===== src/rtl/uart_rx.sv =====
// 8N1 UART receiver: two-flop synchroniser, centre-of-bit sampling, one-cycle
// data-valid and framing-error strobes.
module uart_rx #(
    parameter int CLOCKS_PER_BIT = 217
) (
    input  logic       i_Clk,
    input  logic       i_Rst_L,
    input  logic       i_RX_Serial,
    output logic       o_RX_DV,
    output logic [7:0] o_RX_Byte,
    output logic       o_RX_Frame_Err,
    output logic       o_RX_Active
);

    // state     | meaning
    // IDLE      | line idle, waiting for a falling edge
    // START_BIT | timing to the centre of the start bit, rejecting glitches
    // DATA_BITS | sampling 8 data bits, LSB first, one per bit period
    // STOP_BIT  | sampling the stop bit, raising DV or framing error
    // WAIT_HIGH | line stuck low after a framing error, waiting for idle
    typedef enum logic [2:0] {
        IDLE,
        START_BIT,
        DATA_BITS,
        STOP_BIT,
        WAIT_HIGH
    } state_t;

    localparam int HALF_BIT = (CLOCKS_PER_BIT - 1) / 2;
    localparam int CNT_W    = $clog2(CLOCKS_PER_BIT) + 1;

    localparam logic [CNT_W-1:0] HALF_CNT = CNT_W'(HALF_BIT);
    localparam logic [CNT_W-1:0] LAST_CNT = CNT_W'(CLOCKS_PER_BIT - 1);
    localparam logic [CNT_W-1:0] CNT_ONE  = CNT_W'(1);

    state_t           state;
    logic [CNT_W-1:0] counter;
    logic [2:0]       bit_idx;
    logic             rx_meta;
    logic             rx_s;

    // Both flops reset high so a reset never looks like a start edge.
    always_ff @(posedge i_Clk or negedge i_Rst_L) begin
        if (!i_Rst_L) begin
            rx_meta <= 1'b1;
            rx_s    <= 1'b1;
        end else begin
            rx_meta <= i_RX_Serial;
            rx_s    <= rx_meta;
        end
    end

    always_ff @(posedge i_Clk or negedge i_Rst_L) begin
        if (!i_Rst_L) begin
            state          <= IDLE;
            counter        <= '0;
            bit_idx        <= '0;
            o_RX_DV        <= 1'b0;
            o_RX_Byte      <= 8'h00;
            o_RX_Frame_Err <= 1'b0;
            o_RX_Active    <= 1'b0;
        end else begin
            o_RX_DV        <= 1'b0;
            o_RX_Frame_Err <= 1'b0;

            case (state)
                IDLE: begin
                    counter     <= '0;
                    bit_idx     <= '0;
                    o_RX_Active <= 1'b0;
                    if (!rx_s) begin
                        state       <= START_BIT;
                        o_RX_Active <= 1'b1;
                    end
                end

                START_BIT: begin
                    if (counter == HALF_CNT) begin
                        counter <= '0;
                        if (!rx_s) begin
                            state <= DATA_BITS;
                        end else begin
                            state       <= IDLE;
                            o_RX_Active <= 1'b0;
                        end
                    end else begin
                        counter <= counter + CNT_ONE;
                    end
                end

                DATA_BITS: begin
                    if (counter == LAST_CNT) begin
                        counter            <= '0;
                        o_RX_Byte[bit_idx] <= rx_s;
                        if (bit_idx == 3'd7) begin
                            bit_idx <= '0;
                            state   <= STOP_BIT;
                        end else begin
                            bit_idx <= bit_idx + 3'd1;
                        end
                    end else begin
                        counter <= counter + CNT_ONE;
                    end
                end

                // Leaves half a bit early so a back-to-back start edge is caught.
                STOP_BIT: begin
                    if (counter == LAST_CNT) begin
                        counter     <= '0;
                        o_RX_Active <= 1'b0;
                        if (rx_s) begin
                            o_RX_DV <= 1'b1;
                            state   <= IDLE;
                        end else begin
                            o_RX_Frame_Err <= 1'b1;
                            state          <= WAIT_HIGH;
                        end
                    end else begin
                        counter <= counter + CNT_ONE;
                    end
                end

                WAIT_HIGH: begin
                    counter <= '0;
                    bit_idx <= '0;
                    if (rx_s) begin
                        state <= IDLE;
                    end
                end

                default: begin
                    state       <= IDLE;
                    counter     <= '0;
                    bit_idx     <= '0;
                    o_RX_Active <= 1'b0;
                end
            endcase
        end
    end

endmodule


===== config.mk =====
export PLATFORM = ihp-sg13g2
export DESIGN_NAME = uart_rx
export DESIGN_NICKNAME = d
export VERILOG_FILES = /design/src/rtl/uart_rx.sv
export SDC_FILE = /design/constraint.sdc
export NUM_CORES = 1
export LEC_CHECK = 0
export ABC_CLOCK_PERIOD_IN_PS = 1200
export BUFFER_PORTS_ARGS = -buffer_cell sg13g2_buf_2
export CAP_MARGIN = 0
export CORE_MARGIN = 20
export CORE_UTILIZATION = 34
export DETAILED_ROUTE_END_ITERATION = 8
export GPL_TIMING_DRIVEN = 0
export PLACE_DENSITY = 0.52
export RECOVER_POWER = 100
export SYNTH_ARGS = -nofsm -noshare
export SYNTH_HDL_FRONTEND = slang
export SYNTH_SLANG_ARGS = --single-unit

===== constraint.sdc =====
create_clock -name i_Clk -period 1.2 [get_ports i_Clk]
set_input_delay 0.06 -clock i_Clk [delete_from_list [all_inputs] [get_ports i_Clk]]
set_output_delay 0.06 -clock i_Clk [all_outputs]
set_load 0.01 [all_outputs]

==> results.json, run 1 <==
{
  "worst_slew_pin_slew_ns": 0.325,
  "grt.overflow.total": 0,
  "grt_pass1_vias": 1141,
  "rows": 22,
  "netlist_area_mm2": 0.00255,
  "rr_endpoint": "o_RX_Byte[1]",
  "post-dp-hpwl_um": 3170,
  "cts_tree": "done",
  "wl_um": 4280,
  "track_usage": 0.0372,
  "path_clk_slew_ns": 0.05,
  "die_area_mm2": 0.0160,
  "rsz0062_at_grt": "true",
  "holdCritPathClass": "flip-flop to flip-flop",
  "n_tap_cell": 0,
  "num_io_pins": 14,
  "synthCells": 149,
  "final-hold-violation-count": 0,
  "grt_max_degree": 9,
  "drt_iter0_drc": 33,
  "die_h_um": 127,
  "synthesis.nets": 152,
  "regToRegSetupSlack_ns": 0.05,
  "cts_buffer_depth": 2,
  "rr_worst_depth": 6,
  "fill_cells": 463,
  "viasPerCell": 6.03,
  "crit_path_cell_trace": "nand2b_1 -> nor3_2 -> nand4_1 -> buf_4 -> nor3_2 -> mux2_1",
  "ys_types": 23,
  "start_kind": "flip-flop",
  "initial_core_util": 0.355,
  "place.gp.congestion": 0.463,
  "vdd_drop_max_uv": 4310,
  "antenna_found_initial": 0,
  "post-route-util": 0.406,
  "timing.rr.start": "counter[8]",
  "netlist_top_cells_count": "dfrbpq_1, nor2_1, nand2_1",
  "clock_skew_ns": 0.00699,
  "cp_data_arrival_time_ns": 1.23,
  "die_w_um": 127,
  "status": "finished clean",
  "io_buffers": 13,
  "cts_root_buffer": "buf_4",
  "yosysWarnings": 1,
  "power_leakage_nw": 274,
  "maxSlewHeadroom": 0.871,
  "cp_slowest_stage_delay_ns": 0.21,
  "critPathMostFrequentCell": "nor3_2",
  "hold_depth": 0,
  "antenna_left": 0,
  "grtUsagemetal2": 0.0945,
  "critPathMaxFanout": 7,
  "synth-main-ff-cell": "dfrbpq_1",
  "first_pass_iters": 4,
  "grt_pass1_wl_um": 6730,
  "max_clock_freq_ghz": 0.867,
  "clock_latency_ns": 0.20,
  "ys_ff_latch": 28,
  "setup_violations": 0,
  "cp_data_required_time_ns": 1.28,
  "cts_made_buffers": 5,
  "gr-usage-metal4": 0,
  "endpoint": "o_RX_Byte[1]",
  "grt-busiest-layer": "Metal2",
  "finalSetupTns_ns": 0,
  "dr_total_vias": 1133,
  "period_share": 0.962,
  "startpoint": "counter[8]",
  "period_minus_slack_ns": 1.15,
  "numClockSinks": 28,
  "yosys.area.top_type_share": 0.537,
  "p_per_area_mw_per_mm2": 665,
  "critical_path_class": "flip-flop to flip-flop",
  "cap_violations": 0,
  "drc": 0,
  "core_area_mm2": 0.00719,
  "antenna-diode-count": 0,
  "drv_fanout": 0,
  "fin_nets": 193,
  "use_metal3": 0.0588,
  "post_drt_wl_per_cell_um": 22.8,
  "synth_area_leaders": "dfrbpq_1, nor2_1, mux2_1",
  "crit_path_end_kind": "flip-flop",
  "area_delta_synth_final_pct": 14.1,
  "syn_area_per_cell_um2": 17.1,
  "slew_violations": 0,
  "ys_seq_area_frac": 0.537,
  "slowest_stage": "nor3_2",
  "yosysTopAreaCell": "dfrbpq_1",
  "layout-drive-gt1-share": 0.112,
  "ctsHtreeMaxLevel": 2
}
==> area by class of cell <==
type	count	area (um^2)	share of cell area
clock buffer	5	72.6	0.0249
sequential	28	1380	0.474
multi-input combinational	110	1120	0.386
inverter	7	39.9	0.0137
timing repair buffer	34	267	0.0915
buffer	4	29.0	0.00996
==> placed cells by master, fill, tap and decap left out, drive strengths merged <==
cell type / n
buf: 42
nor2: 28
dfrbpq: 28
nand2: 16
nor3: 10
mux2: 9
a21oi: 7
inv: 7
nand2b: 6
nand4: 5
nand3: 5
xor2: 4
xnor2: 4
o21ai: 3
a221oi: 3
and2: 3
or2: 2
a21o: 2
nor4: 2
and4: 1
dlygate4sd3: 1
==> metrics by stage <==
stage | hold slack [ns] | total power, mW | cell area [um^2] | setup WS [ns] | std cells
finish | 0.199 | 1.94 | 2910 | 0.0461 | 188
global route | 0.203 | 2.01 | 2910 | -0.0418 | 188
CTS | 0.201 | 1.95 | 2870 | 0.0123 | 181
detailed placement | 0.172 | 1.60 | 2740 | -0.0993 | 172
global placement | 0.170 | 1.59 | 2670 | -0.0885 | 162
floorplan | 0.111 | 1.54 | 2550 | 0.103 | 149
==> flip-flops by register name (all words and copies together) (netlist names) <==
signal          count
state               3
o_RX_Byte           8
rx_s                1
rx_meta             1
bit_idx             3
o_RX_Frame_Err      1
o_RX_Active         1
counter             9
o_RX_DV             1
==> worst max-delay path, delay by kind of cell (launching register included) <==
kind	cells	cell delay [ns]
simple gates	4	0.56
buf+inv	1	0.12
mux	1	0.17
flops	1	0.19
==> cells by family after synthesis <==
family                 Yosys count  synth area share
AO/OA/AOI/OAI                   15            0.0625
AND/OR/NAND/NOR                 78             0.264
flip-flops                      28             0.537
buffers and inverters           11            0.0270
XOR/XNOR                         8            0.0455
multiplexers                     9            0.0640
==> where the power goes <==
| part | total (mW) | switching [mW] | internal (mW) |
|---|---|---|---|
| Sequential | 1.44 | 0.0755 | 1.37 |
| Clock | 0.346 | 0.192 | 0.154 |
| Combinational | 0.148 | 0.0749 | 0.0732 |
==> what timing repair did <==
action | in CTS | in global routing
setup buffers | 3 | 7
pin swaps | 3 | 4
endpoints found under the hold margin | 1 | 0
gates resized for setup | 2 | 7
hold buffers | 1 | 0
setup endpoints to repair | 11 | 11
==> per-layer routing <==
layer | wire (um) | part of all wire
Metal3 | 1790 | 0.42
Metal4 | 119 | 0.028
Metal5 | 0 | 0
Metal2 | 2370 | 0.55
==> worst min-delay path by stage <==
stage,from,end,slack (ns)
after floorplan,i_RX_Serial,rx_meta,0.11
after global placement,i_RX_Serial,rx_meta,0.17
after detailed placement,i_RX_Serial,rx_meta,0.17
after CTS,rx_meta,rx_s,0.20
after global routing,rx_meta,rx_s,0.20
final,rx_meta,rx_s,0.20
(Power assumes the default switching activity.)
==> run 2, diff against run 1 <==
--- a/config.mk
+++ b/config.mk
@@ -5,6 +5,7 @@
 export SDC_FILE = /design/constraint.sdc
 export NUM_CORES = 1
 export LEC_CHECK = 0
+export ABC_AREA = 1
 export ABC_CLOCK_PERIOD_IN_PS = 1200
 export BUFFER_PORTS_ARGS = -buffer_cell sg13g2_buf_2
 export CAP_MARGIN = 0
@@ -12,7 +13,7 @@
 export CORE_UTILIZATION = 34
 export DETAILED_ROUTE_END_ITERATION = 8
 export GPL_TIMING_DRIVEN = 0
-export PLACE_DENSITY = 0.52
+export PLACE_DENSITY = 0.53
 export RECOVER_POWER = 100
 export SYNTH_ARGS = -nofsm -noshare
 export SYNTH_HDL_FRONTEND = slang
==> run 2 against run 1 <==
  * First-iteration DRC count is 6.1% higher
  * Routed wire length down 6.7%
  * Count of clock-buffer cells in the layout unchanged
  * Global-route usage barely moved
  * Final area shrank 7.6%
  * Combinational power rose to 2.9 times the previous value
  * Critical path depth rose by 2
  * Power up 17%
  * Clock power increased by 1%
==> results.json, run 2 <==
{
  "status": "finished clean",
  "period_minus_slack_ns": 1.08,
  "register_area_mm2": 0.00137,
  "grt_max_degree": 9,
  "max_clock_freq_ghz": 0.925,
  "die_area_mm2": 0.0156,
  "layout-drive-gt1-share": 0.101,
  "n_tap_cell": 0,
  "antenna_left": 0,
  "start_kind": "flip-flop",
  "rsz0062_at_grt": "false",
  "final_common_cell": "nor2_1",
  "crit_path_end_kind": "flip-flop",
  "path_clk_slew_ns": 0.05,
  "synthCells": 162,
  "initial_core_util": 0.367,
  "final_cell_mix": "nor2_1, dfrbpq_1, nand2_1",
  "critPathMaxFanout": 5,
  "setup_violations": 0,
  "vdd_drop_max_uv": 9800,
  "yosysWarnings": 1,
  "cp_data_arrival_time_ns": 1.17,
  "antenna-diode-count": 0,
  "cap_violations": 0,
  "clock_skew_ns": 0.00559,
  "crit_path_cell_trace": "inv_4 -> nand2_2 -> nor2_1 -> inv_1 -> nor3_2 -> inv_2 -> nor3_1 -> nor2_1",
  "drv_fanout": 0,
  "ys_types": 18,
  "holdCritPathClass": "input port to async pin",
  "cts_tree": "done",
  "critical_path_class": "flip-flop to flip-flop",
  "cp_data_required_time_ns": 1.28,
  "post_drt_wl_per_cell_um": 21.2,
  "fin_nets": 193,
  "p_per_area_mw_per_mm2": 843,
  "first_pass_iters": 3,
  "dp.cells": 180,
  "regMostFlops": "counter",
  "grt_pass1_vias": 1121,
  "drt_iter0_drc": 35,
  "grt.overflow.total": 0,
  "slew_violations": 0,
  "post-dp-hpwl_um": 3110,
  "ys_ff_latch": 28,
  "place.gp.congestion": 0.463,
  "netlist_area_mm2": 0.00246,
  "reg_top3": "counter x9, o_RX_Byte x8",
  "cts_root_buffer": "buf_4",
  "fill_cells": 448,
  "ctsHtreeMaxLevel": 2,
  "slowest_stage": "dfrbpq_1",
  "final-hold-violation-count": 0,
  "regToRegSetupSlack_ns": 0.12,
  "drc": 0,
  "synth-main-ff-cell": "dfrbpq_1",
  "area_delta_synth_final_pct": 9.44,
  "period_share": 0.901,
  "maxSlewHeadroom": 0.902,
  "clock_latency_ns": 0.20,
  "worst_slew_pin_slew_ns": 0.245,
  "grt_pass1_wl_um": 6530,
  "track_usage": 0.0371,
  "core_area_mm2": 0.00671,
  "dr_total_vias": 1075,
  "wl_um": 3990,
  "p_total_mw": 2.27,
  "rows": 21,
  "io_buffers": 13,
  "final_cells": 188,
  "numClockSinks": 28,
  "yosysTopAreaCell": "dfrbpq_1",
  "ys_seq_area_frac": 0.558,
  "multi_input_area_um2": 936,
  "netlist_top_cells_count": "nor2_1, dfrbpq_1, inv_1",
  "power_leakage_nw": 255,
  "synth_area_leaders": "dfrbpq_1, nor2_1, nand2_1",
  "syn_area_per_cell_um2": 15.2,
  "critPathMostFrequentCell": "nor2_1",
  "viasPerCell": 5.72,
  "cts_buffer_depth": 2,
  "largest_reg_flops": 9,
  "num_io_pins": 14,
  "cts_made_buffers": 5,
  "cp_slowest_stage_delay_ns": 0.22,
  "die_w_um": 125,
  "die_h_um": 125,
  "yosys.area.top_type_share": 0.558,
  "finalSetupTns_ns": 0,
  "antenna_found_initial": 0,
  "synthesis.nets": 165,
  "yosysMostFrequentCell": "nor2_1"
}
## run 2: cell types whose count changed in the layout (fill, tap and decap cells not counted), sizes merged, moves of 6 or more
cell	before	now
buf	42	26
inv	7	23
nand2	16	26
nor2	28	38
mux2	9	0
a21oi	7	13
nand2b	6	0
## run 2: through the flow
stage	worst slack, ns	instance area [um^2]	util	hold slack (ns)
final	0.119	2690	0.402	0.167
after floorplan	0.265	2460	-	0.111
after global routing	0.00243	2690	0.402	0.176
after detailed placement	0.0553	2610	0.390	0.170
after global placement	0.0516	2580	0.384	0.170
after CTS	0.0422	2700	0.403	0.173
## run 2: repair_timing
action / 4_1_cts / 5_1_grt
setup buffers: 0 / 2
setup endpoints to repair: 0 / 10
endpoints found under the hold margin: 1 / 0
gates resized for setup: 0 / 0
hold buffers: 1 / 0
## run 2: cell type report
type                            instances  area share
Clock buffer                            5      0.0270
Sequential cell                        28       0.509
Inverter                               23      0.0492
Multi-Input combinational cell        110       0.348
Buffer                                  1     0.00270
Timing Repair Buffer                   21      0.0640
## run 2: worst paths after layout
| path | from | endpoint | depth (start not counted) |
|---|---|---|---|
| setup / recovery | state[2] | o_RX_Byte[7] | 8 |
| hold / removal | i_Rst_L | counter[5] | 2 |
| setup reg to reg | state[2] | o_RX_Byte[7] | 8 |
| hold reg to reg | rx_meta | rx_s | 0 |
| max in group asynchronous | i_Rst_L | counter[3] | 4 |
| min in group i_Clk | rx_meta | rx_s | 0 |
## run 2: worst max-delay path, delay by kind of cell (launching register included)
family	cells	cell delay, ns
flip-flops	1	0.22
buffers and inverters	3	0.21
AND/OR/NAND/NOR	5	0.53
## run 2: report_power, final
part | total (mW) | switching (mW) | internal [mW]
Combinational | 0.436 | 0.288 | 0.148
Clock | 0.351 | 0.196 | 0.154
Sequential | 1.48 | 0.0699 | 1.41
## run 2: routing by layer
layer / track usage / up-vias / wire length, um
Metal4: 0 / 0 / 42
Metal1: - / 588 / -
Metal2: 0.0966 / 481 / 2260
Metal3: 0.0567 / 6 / 1690
Metal5: 0 / - / 0
## run 2: cells by family after synthesis
family,Yosys count,synth area share
XOR/XNOR,2,0.0118
AO/OA/AOI/OAI,18,0.0686
AND/OR/NAND/NOR,90,0.305
buffers and inverters,24,0.0575
flip-flops,28,0.558
==> run 3, diff against run 2 <==
--- a/config.mk
+++ b/config.mk
@@ -18,3 +18,4 @@
 export SYNTH_ARGS = -nofsm -noshare
 export SYNTH_HDL_FRONTEND = slang
 export SYNTH_SLANG_ARGS = --single-unit
+export TNS_END_PERCENT = 30
==> constraint.sdc (replaced) <==
create_clock -name i_Clk -period 1.2 [get_ports i_Clk]
set_input_delay 0.24 -clock i_Clk [delete_from_list [all_inputs] [get_ports i_Clk]]
set_output_delay 0.24 -clock i_Clk [all_outputs]
set_load 0.01 [all_outputs]
==> run 3 against run 2 <==
  * Maximum frequency about the same
  * Non-clock buffer count decreased by 1
  * Critical path depth stayed put
  * Clock power hardly changed
  * Combinational power about the same
  * Global-route usage hardly changed
  * Core utilization is 0.24 points lower
  * Count of clock-buffer cells in the layout unchanged
  * Setup slack about the same
  * Sequential share of layout area is 0.31 points higher
  * Power shrank 0.17%
==> results.json, run 3 (synthesis gave the netlist of run 2 again) <==
{
  "grt_max_degree": 9,
  "cp_data_arrival_time_ns": 1.17,
  "crit_path_end_kind": "flip-flop",
  "antenna_left": 0,
  "p_per_area_mw_per_mm2": 847,
  "cts_made_buffers": 5,
  "place.gp.congestion": 0.463,
  "finalSetupTns_ns": 0,
  "fill_cells": 448,
  "hold_slack_ns": 0.149,
  "n_tap_cell": 0,
  "initial_core_util": 0.367,
  "setup_violations": 0,
  "drc": 0,
  "clock_skew_ns": 0.00594,
  "p_int_mw": 1.72,
  "io_buffers": 13,
  "power_leakage_nw": 255,
  "rsz0062_at_grt": "false",
  "fin_nets": 192,
  "post-dp-hpwl_um": 3110,
  "cts_buffer_depth": 2,
  "max_clock_freq_ghz": 0.925,
  "largest_reg_flops": 9,
  "final_common_cell": "nor2_1",
  "first_pass_iters": 3,
  "sequentialPowerShare": 0.655,
  "die_area_mm2": 0.0156,
  "wl_um": 3950,
  "maxSlewHeadroom": 0.902,
  "ctsHtreeMaxLevel": 2,
  "post_drt_wl_per_cell_um": 21.1,
  "dr_total_vias": 1070,
  "path_clk_slew_ns": 0.05,
  "start_kind": "flip-flop",
  "drv_fanout": 0,
  "vdd_drop_max_uv": 9800,
  "antenna-diode-count": 0,
  "die_w_um": 125,
  "drt_iter0_drc": 36,
  "die_h_um": 125,
  "power.switching_mw": 0.552,
  "regToRegSetupSlack_ns": 0.12,
  "slew_violations": 0,
  "viasPerCell": 5.72,
  "final-hold-violation-count": 0,
  "grt.overflow.total": 0,
  "reg_top3": "counter x9, o_RX_Byte x8",
  "rows": 21,
  "cp_data_required_time_ns": 1.28,
  "status": "finished clean",
  "clock_latency_ns": 0.20,
  "area_delta_synth_final_pct": 8.78,
  "ctsResizeCount": 0,
  "swShare": 0.243,
  "regMostFlops": "counter",
  "cts_root_buffer": "buf_4",
  "grt_pass1_vias": 1116,
  "critical_path_class": "flip-flop to flip-flop",
  "cts_tree": "done",
  "period_minus_slack_ns": 1.08,
  "worst_slew_pin_slew_ns": 0.245,
  "track_usage": 0.0366,
  "numClockSinks": 28,
  "layout-drive-gt1-share": 0.102,
  "antenna_found_initial": 0,
  "p_clk_frac": 0.154,
  "cap_violations": 0,
  "final_cell_mix": "nor2_1, dfrbpq_1, nand2_1",
  "critPathMaxFanout": 5,
  "grt_pass1_wl_um": 6470,
  "power_frac_comb": 0.191,
  "num_io_pins": 14,
  "holdCritPathClass": "input port to flip-flop",
  "period_share": 0.901,
  "core_area_mm2": 0.00671
}
==> run 3: cell types whose count changed in the layout (fill, tap and decap cells not counted) <==
cell	previous run	this run
dlygate4sd3_1	1	0
==> run 3: worst max-delay path, stage by stage, from the launching register on <==
cell and delay (ns):
dfrbpq_1 0.22, inv_4 0.04, nand2_2 0.07, nor2_1 0.12, inv_1 0.09, nor3_2 0.19, inv_2 0.08, nor3_1 0.10
nor2_1 0.05
==> run 3: power by group through the flow <==
stage | Combinational, mW | Sequential (mW) | Clock, mW
after floorplan | 0.330 | 1.49 | 0
after global placement | 0.436 | 1.50 | 0
after detailed placement | 0.443 | 1.51 | 0
after CTS | 0.446 | 1.48 | 0.361
after global routing | 0.485 | 1.49 | 0.395
final | 0.433 | 1.48 | 0.350
==> run 3: repair_timing <==
item	in CTS	in global routing
setup buffers	0	2
hold buffers	0	0
endpoints found under the setup margin	0	10
==> run 3: worst paths after layout <==
path	from	endpoint	cells past startpoint
worst min-delay path	i_RX_Serial	rx_meta	2
worst max-delay path	state[2]	o_RX_Byte[7]	8
min in group asynchronous	i_Rst_L	counter[5]	2
worst min register to register	rx_meta	rx_s	0
max in group asynchronous	i_Rst_L	counter[3]	4
worst max register to register	state[2]	o_RX_Byte[7]	8
==> run 3: metrics by stage <==
stage / cell area, um^2 / setup WS, ns / util / instances / power [mW]
after floorplan: 2460 / 0.265 / - / 162 / 1.82
after global placement: 2580 / 0.0516 / 0.384 / 175 / 1.94
after detailed placement: 2610 / 0.0553 / 0.390 / 180 / 1.95
after CTS: 2690 / 0.0422 / 0.401 / 185 / 2.29
after global routing: 2680 / 0.00243 / 0.399 / 187 / 2.37
final: 2680 / 0.119 / 0.399 / 187 / 2.27
==> run 3: cell type report <==
class,count,area [um^2],share of cell area
Inverter,23,132,0.0495
Clock buffer,5,72.6,0.0271
Multi-Input combinational cell,110,936,0.350
Timing Repair Buffer,20,156,0.0583
Buffer,1,7.26,0.00271
Sequential cell,28,1370,0.513
==> run 3: metal layers <==
metal,up-vias,track usage,wire length [um]
Metal5,-,0,0
Metal4,0,0,42
Metal3,6,0.0565,1690
Metal2,478,0.0948,2220
Metal1,586,-,-
